### config.mk
export PLATFORM = asap7
export DESIGN_NAME = sr_ff_bank
export DESIGN_NICKNAME = d
export VERILOG_FILES = /design/src/rtl/sr_ff_bank.sv
export SDC_FILE = /design/constraint.sdc
export NUM_CORES = 1
export LEC_CHECK = 0
export BUFFER_PORTS_ARGS = -buffer_cell BUFx3_ASAP7_75t_R
export CAP_MARGIN = 10
export CORE_MARGIN = 2.5
export CORE_UTILIZATION = 45
export CORNER = TC
export CTS_CLUSTER_SIZE = 20
export DETAILED_ROUTE_END_ITERATION = 16
export PLACE_DENSITY = 0.92
export SLEW_MARGIN = 25
export SYNTH_ARGS = -nofsm -noshare
export SYNTH_HDL_FRONTEND = slang
export SYNTH_SLANG_ARGS = --single-unit
### constraint.sdc
# times in ps, capacitances in fF
create_clock -name CLK -period 230 [get_ports CLK]
set_input_delay 46 -clock CLK [delete_from_list [all_inputs] [get_ports CLK]]
set_output_delay 46 -clock CLK [all_outputs]
set_load 2 [all_outputs]
### src/rtl/sr_ff_bank.sv
// -----------------------------------------------------------------------------
// sr_ff_bank
//   Bank of N independent, clocked SR flip-flops with per-channel enable and
//   a deterministic resolution of the S=R=1 input. Each channel keeps a sticky
//   conflict flag. An optional saturating counter tallies the clock edges on
//   which any channel saw a conflict.
//
// Configuration macro:
//   SR_FF_BANK_CONFLICT_CNT_EN  defined   -> CNT_W-bit conflict counter built in
//                               undefined -> CONFLICT_CNT tied to 0
//
// Parameters:
//   N        number of channels (1..32)
//   MODE     S=R=1 resolution: 0 hold, 1 set, 2 reset, 3 toggle
//   RST_VAL  reset / clear value of Q
//   CNT_W    width of the conflict counter (2..16)
//
// Ports:
//   CLK           clock, rising edge
//   RST_N         asynchronous active-low reset
//   EN[N]         per-channel enable
//   S[N], R[N]    per-channel set / reset requests
//   CLR           synchronous clear of Q to RST_VAL
//   CONFLICT_ACK  synchronous clear of CONFLICT and CONFLICT_CNT
//   Q[N]          registered state
//   not_Q[N]      bitwise complement of Q
//   CONFLICT[N]   sticky per-channel conflict flag
//   CONFLICT_CNT  saturating count of conflict edges
// -----------------------------------------------------------------------------
module sr_ff_bank #(
  parameter int               N       = 8,
  parameter int               MODE    = 0,
  parameter logic [N-1:0]     RST_VAL = '0,
  parameter int               CNT_W   = 8
) (
  input  logic             CLK,
  input  logic             RST_N,
  input  logic [N-1:0]     EN,
  input  logic [N-1:0]     S,
  input  logic [N-1:0]     R,
  input  logic             CLR,
  input  logic             CONFLICT_ACK,
  output logic [N-1:0]     Q,
  output logic [N-1:0]     not_Q,
  output logic [N-1:0]     CONFLICT,
  output logic [CNT_W-1:0] CONFLICT_CNT
);

  logic [N-1:0] r_q;
  logic [N-1:0] r_conflict;

  logic [N-1:0] w_set;
  logic [N-1:0] w_rst;
  logic [N-1:0] w_conflict;
  logic [N-1:0] w_conf_val;
  logic [N-1:0] w_q_basic;
  logic [N-1:0] w_q_next;
  logic [N-1:0] w_conflict_next;

  // Decode the request per channel. The three classes are mutually exclusive,
  // so the conflict bits never see w_set/w_rst activity.
  assign w_set      = EN & S & ~R;
  assign w_rst      = EN & R & ~S;
  assign w_conflict = EN & S & R;

  // Value a conflicting channel resolves to; MODE is a constant so only one
  // arm survives elaboration.
  always_comb begin
    // NOTE: assign a default before any branch so no path leaves the signal
    // unassigned, which would otherwise infer a latch.
    w_conf_val = r_q;
    case (MODE)
      1:       w_conf_val = '1;
      2:       w_conf_val = '0;
      3:       w_conf_val = ~r_q;
      default: w_conf_val = r_q;
    endcase
  end

  assign w_q_basic = (r_q | w_set) & ~w_rst;
  assign w_q_next  = CLR ? RST_VAL
                         : (w_q_basic & ~w_conflict) | (w_conf_val & w_conflict);

  // A new conflict beats an acknowledge on the same edge.
  assign w_conflict_next = (r_conflict & ~{N{CONFLICT_ACK}}) | w_conflict;

  // NOTE: every state register is reset and updated with non-blocking
  // assignments so all flops sample their inputs on the same edge.
  always_ff @(posedge CLK or negedge RST_N) begin
    if (!RST_N) begin
      r_q        <= RST_VAL;
      r_conflict <= '0;
    end else begin
      r_q        <= w_q_next;
      r_conflict <= w_conflict_next;
    end
  end

  assign Q        = r_q;
  assign not_Q    = ~r_q;
  assign CONFLICT = r_conflict;

`ifdef SR_FF_BANK_CONFLICT_CNT_EN
  logic [CNT_W-1:0] r_cnt;
  logic             w_any_conflict;
  logic             w_cnt_sat;

  assign w_any_conflict = |w_conflict;
  assign w_cnt_sat      = (r_cnt == {CNT_W{1'b1}});

  // One increment per conflicting edge, however many channels conflict.
  // ACK with a conflict restarts the count at 1 rather than 0.
  always_ff @(posedge CLK or negedge RST_N) begin
    if (!RST_N) begin
      r_cnt <= '0;
    end else if (w_any_conflict) begin
      if (CONFLICT_ACK)
        r_cnt <= CNT_W'(1);
      else if (!w_cnt_sat)
        r_cnt <= r_cnt + CNT_W'(1);
    end else if (CONFLICT_ACK) begin
      r_cnt <= '0;
    end
  end

  assign CONFLICT_CNT = r_cnt;
`else
  assign CONFLICT_CNT = '0;
`endif

endmodule

# After elaboration in Yosys (flattened, before gate mapping)
# Cells that the tools add are included.
# totals
register_bits,16
inputBits,28
out_inout_bits,32
wordCells,21
# classes
mux,1
n_bitwise,18
# op_table
cell,count
AND 8 bit,9
NOT 8 bit,6
OR 8 bit,3
2-to-1 mux 8 bit,1

# Depth between registers and ports, before layout
# Gate-level depths: netlist of run 1.
# depth
ltp_word,7
mapped_depth,3
depth_no_buf,3

# Worst setup path after synthesis of run 1
# Ideal clock, no wire load.
# synth_path
path_kind,reg-to-reg
start,register r_q[0] (netlist: Q[0])
end,register r_q[0] (netlist: Q[0])
setup_time_ps,21.5
arrival_time_ps,132.4
required_ps,208.5
slack_ps,76.1
stages_incl_launch_ff,4
n_path_buf,0
path_cell_list,DFFASRHQNx1 INVx3 AO21x1 AO32x1
# synth_between
elab_chain_cells,5
word_cells_on_any_way,6
# synth_rtl
element,line,source
"start, declared",49,logic [N-1:0] r_q;
"start signal, assigned",94,r_q <= w_q_next;
OR 8 bit,80,assign w_q_basic = (r_q | w_set) & ~w_rst;
AND 8 bit,80,
AND 8 bit,82,: (w_q_basic & ~w_conflict) | (w_conf_val & w_conflict);
OR 8 bit (*),82,
2-to-1 mux 8 bit (*),81,assign w_q_next = CLR ? RST_VAL
net w_q_next[0],57,logic [N-1:0] w_q_next;
# Mark *: on every way through the listed nets, which the timed path passes. The rest lies on a longest branch.

# Worst setup path in the final report of run 1
# layout_path
start,register r_q[0] (netlist: Q[0])
end,output port Q[0]
# layout_rtl
element,line,source
"end, declared",43,"output logic [N-1:0] Q,"
# No word-level cell between the ends.

==> metrics, run 1 <==
GRT Residual Overflow 0; Netlist cell types 12; # setup viols final 0; Final Skew 0 ps; VDD IR max 3.55 mV; Mean Syn Cell Area 0.132 µm²; Startpoint Class flip-flop; leading area contributor after synthesis DFFASRHQNx1; Pre-Repair DR Iteration Count 2; Internal 0.000107 W; Final Instance Area 18.3 µm²; top cell type's share of synthesized area 49.6%; core area 24.9 µm²; crit-path leading delay family flip-flops; CTS Buf Count 3; sequential power share 41.2%; Syn-to-layout area delta 49.3%; period utilization 88.5%; data arrival time of the critical path 158 ps; row count 18; n_diodes 0; final net count 191; most common cell after layout, fill and taps aside BUFx3; post-place instance area 18.0 µm²; Synth Instances 93; largest net degree at the start of global routing 17; CTS resizes 0; Chip Width 10.2 µm; slew margin rel. 83.2%; number of global-route vias before repair 1,105; clock share of power 22.7%; gpl congestion 0.531; f_max 4910 MHz; max-slew violation total from the final report 0; CTS H-tree depth 1; Filler Cells Inserted 148; crit-path cells INVx3, BUFx3; final hold vios 0; Tot GR Track Use 4.70%; worst skew pair latency 43 ps; Initial Utilization 49.1%; FF+latch count, synth 16; top cells by area, synth DFFASRHQNx1 50%, AO32x1 15%, INVx1 6.1%; Die Ht 10.2 µm; CP required 184 ps; Psw 0.0000597 W; DRT iter0 DRCs 12; pre-CTS setup slack 78.3 ps; commonest cells after routing, fill and taps aside 51 x BUFx3, 17 x INVx1, 16 x DFFASRHQNx1, 16 x TIEHIx1, 16 x AO32x1; clock sink total 16; DRC Markers 0; Die ar. 104 µm²; P_leak 13.4 nW; reg-to-reg setup timing slack 79 ps; worst slew pin tran 53.8 ps; via density per instance 5.70; Synth Warn # 1; Max FO, Critical Path 3; worst setup margin 26.5 ps; Worst setup EP type primary output; worst min path class primary input to asynchronous set/reset pin; Slowest-stage cell, CP DFFASRHQNx1; outcome finished clean; I/O Buffers 51; CTS clk-pin slew, worst paths 28 ps; WL/cell 2.06 µm; Comb power frac 36.1%; Crit Path Category flip-flop to primary output; sequential fraction of the synthesis area 49.6%; RSZ-0062 raised after global routing false; CTS max path bufs 2; Sw Ratio 35.8%; vias 1,123; DRT antenna net count 0; PD cells 9130 nW/µm²; share of cells above drive strength 1 39.8%; Worst Path Buf+Inv 2; Crit path largest cell delay 79 ps; DP HPWL 351 µm; CTS tree built; CTS root buffer BUFx2; WL final 406 µm; Max-Cap Viols 0; Tmin final 203 ps; io pins 60; Syn Std Cell Area 12.2 µm²; global-route wire length before repair 592 µm; total negative slack 0 ps
-- kinds of logic after synthesis --
logic type             share of synthesized area, %
buffers and inverters                          17.3
AO/OA/AOI/OAI                                  21.0
flip-flops                                     49.6
AND/OR/NAND/NOR                                11.4
other                                         0.715
-- worst paths after layout --
kind | start | end | cells after the start
setup / recovery | Q[0]$_DFF_PN0_ | Q[0] | 2
hold reg to reg | CONFLICT[7]$_DFF_PN0_ | CONFLICT[7]$_DFF_PN0_ | 2
min in group CLK | S[4] | Q[4]$_DFF_PN0_ | 2
max in group asynchronous | RST_N | CONFLICT[7]$_DFF_PN0_ | 2
setup reg to reg | Q[0]$_DFF_PN0_ | Q[0]$_DFF_PN0_ | 3
hold / removal | RST_N | Q[4]$_DFF_PN0_ | 2
-- area by class of cell --
type                       count  area, µm²  area share, %
clock buffer                   3      0.219           1.20
timing repair buffer          52       4.53           24.8
tap                           36       1.05           5.75
multi-input combinational     40       3.97           21.7
sequential                    16       6.07           33.2
tie                           24       1.05           5.75
inverter                      26       1.39           7.58
-- metrics by stage --
step / util (%) / hold slack [ps] / power [W] / std cells
CTS: 73.3 / 13.1 / 0.000168 / 197
global route: 73.3 / 13.6 / 0.000173 / 197
floorplan: - / 24.8 / 0.0000998 / 115
finish: 73.3 / 12.9 / 0.000167 / 197
detailed placement: 72.1 / 49.6 / 0.000131 / 193
global placement: 72.1 / 49.3 / 0.000130 / 193
-- sequential cells by signal (all words and copies together) (netlist names) --
| name | cells |
|---|---|
| Q | 8 |
| CONFLICT | 8 |
-- cell usage after synthesis, drive strengths merged --
cell / instances
TIELO: 1
NAND2: 8
BUF: 9
NOR2: 8
DFFASRHQN: 16
INV: 26
AO21: 8
AO32: 16
TIEHI: 1
-- layer usage --
metal / vias to the layer above / routed length, µm / GRT usage [%]
M7: - / 0 / 0
M6: 0 / 0 / 0
M5: 0 / 37 / 2.48
M4: 33 / 68 / 3.68
M3: 110 / 181 / 9.21
M2: 570 / 119 / 7.81
M1: 410 / - / -
-- power groups by stage --
stage / sequential (W) / combinational, W / clock, W
2_1_floorplan: 0.0000717 / 0.0000281 / 0
3_3_place_gp: 0.0000702 / 0.0000593 / 0
3_5_place_dp: 0.0000705 / 0.0000602 / 0
4_1_cts: 0.0000688 / 0.0000606 / 0.0000384
5_1_grt: 0.0000691 / 0.0000638 / 0.0000405
6_report: 0.0000687 / 0.0000602 / 0.0000379
-- repair_timing --
item                                   CTS  global route
setup endpoints to repair                0             0
hold buffers                             1             0
endpoints found under the hold margin   16             0
setup buffers                            0             0
No activity file was read; power rests on OpenSTA's default activity.
==> run 2, diff against run 1 <==
--- a/config.mk
+++ b/config.mk
@@ -7,7 +7,6 @@
 export LEC_CHECK = 0
 export BUFFER_PORTS_ARGS = -buffer_cell BUFx3_ASAP7_75t_R
 export CAP_MARGIN = 10
-export CORE_MARGIN = 2.5
 export CORE_UTILIZATION = 45
 export CORNER = TC
 export CTS_CLUSTER_SIZE = 20
==> metrics, run 2 (synthesis gave the netlist of run 1 again) <==
CTS max path bufs 2; Tot GR Track Use 7.03%; Sw Ratio 35.6%; Die Ht 7.21 µm; row count 19; Filler Cells Inserted 134; CTS tree built; DP HPWL 248 µm; P_leak 13.4 nW; crit-path leading delay family flip-flops; Tmin final 203 ps; GRT Residual Overflow 0; largest net degree at the start of global routing 17; io pins 60; VDD IR max 4.04 mV; n_diodes 0; Final Skew 0 ps; routed wl M4 34 µm; WL final 291 µm; Max FO, Critical Path 3; DRC Markers 0; Crit path largest cell delay 78 ps; Finished Layout Cells 199; f_max 4940 MHz; Die ar. 52.0 µm²; final net count 191; period utilization 88.1%; Slowest-stage cell, CP DFFASRHQNx1; CP required 184 ps; worst skew pair latency 43 ps; routed length on M3 141 µm; global-route wire length before repair 458 µm; RSZ-0062 raised after global routing false; PD cells 9070 nW/µm²; clock share of power 23.1%; max-slew violation total from the final report 0; final hold vios 0; # setup viols final 0; WL/cell 1.46 µm; M2 WL 85 µm; data arrival time of the critical path 157 ps; commonest cells after routing, fill and taps aside 51 x BUFx3, 17 x INVx1, 16 x DFFASRHQNx1, 16 x TIEHIx1, 16 x AO32x1; Startpoint Class flip-flop; vias 1,076; DRT iter0 DRCs 8; worst min path class primary input to asynchronous set/reset pin; DRT antenna net count 0; Initial Utilization 46.0%; outcome finished clean; number of global-route vias before repair 1,120; Worst setup EP type primary output; Worst Path Buf+Inv 2; clock sink total 16; Chip Width 7.21 µm; via density per instance 5.41; CTS Buf Count 3; gpl congestion 0.554; most common cell after layout, fill and taps aside BUFx3; sequential power share 41.3%; post-CTS setup buffers 0; CTS root buffer BUFx2; post-place instance area 18.0 µm²; Pre-Repair DR Iteration Count 2; Internal 0.000107 W; CTS H-tree depth 1; Syn-to-layout area delta 49.8%; crit-path cells INVx3, BUFx3; Psw 0.0000592 W; Crit Path Category flip-flop to primary output; total negative slack 0 ps; Max-Cap Viols 0; Final Instance Area 18.3 µm²; Comb power frac 35.6%; CTS clk-pin slew, worst paths 27 ps; Placed Cells 195; share of cells above drive strength 1 39.8%; slew margin rel. 84.4%; worst slew pin tran 50.0 ps; core area 26.6 µm²; I/O Buffers 51
run 2: cell counts in the layout (fill, tap and decap cells not counted):
Identical to the previous run, type by type.
run 2: final cells by class:
type	instances	area [µm²]	area share [%]
Clock buffer	3	0.219	1.19
Inverter	26	1.39	7.56
Multi-Input combinational cell	40	3.97	21.6
Sequential cell	16	6.07	33.1
Tap cell	38	1.11	6.05
Tie cell	24	1.05	5.73
Timing Repair Buffer	52	4.53	24.7
run 2: repair_timing:
action                     CTS  global route
setup endpoints to repair    0             0
hold buffers                 1             0
resized for setup            0             0
hold endpoints to repair    16             0
run 2: routing by layer:
metal	GRT usage, %	share of wire (%)
M7	0	0
M6	0	0
M5	4.53	10
M4	3.85	12
M3	14.6	48
M2	11.7	29
run 2: metrics by stage:
| step | hold WS [ps] | util (%) | setup slack, ps | power, W |
|---|---|---|---|---|
| floorplan | 24.8 | - | 76.1 | 0.0000998 |
| global route | 11.3 | 68.9 | 21.8 | 0.000173 |
| detailed placement | 49.3 | 67.8 | 78.7 | 0.000129 |
| global placement | 49.2 | 67.8 | 80.7 | 0.000128 |
| finish | 12.3 | 68.9 | 27.5 | 0.000166 |
| CTS | 12.9 | 68.9 | 27.6 | 0.000167 |
run 2: final timing paths:
kind                                       start                    end  slack (ps)  cells after the start
setup / recovery                  Q[0]$_DFF_PN0_                   Q[0]          27                      2
hold / removal                             RST_N         Q[1]$_DFF_PN0_          12                      2
setup reg to reg                  Q[7]$_DFF_PN0_         Q[7]$_DFF_PN0_          83                      3
hold reg to reg            CONFLICT[5]$_DFF_PN0_  CONFLICT[5]$_DFF_PN0_          67                      2
max in group asynchronous                  RST_N         Q[5]$_DFF_PN0_         200                      2
min in group CLK                            S[5]  CONFLICT[5]$_DFF_PN0_          21                      2
run 2: power groups by stage:
stage               clock [W]  sequential [W]  combinational, W
floorplan                   0       0.0000717         0.0000281
global placement            0       0.0000703         0.0000582
detailed placement          0       0.0000705         0.0000590
CTS                 0.0000387       0.0000687         0.0000595
global route        0.0000416       0.0000690         0.0000620
finish              0.0000385       0.0000686         0.0000592
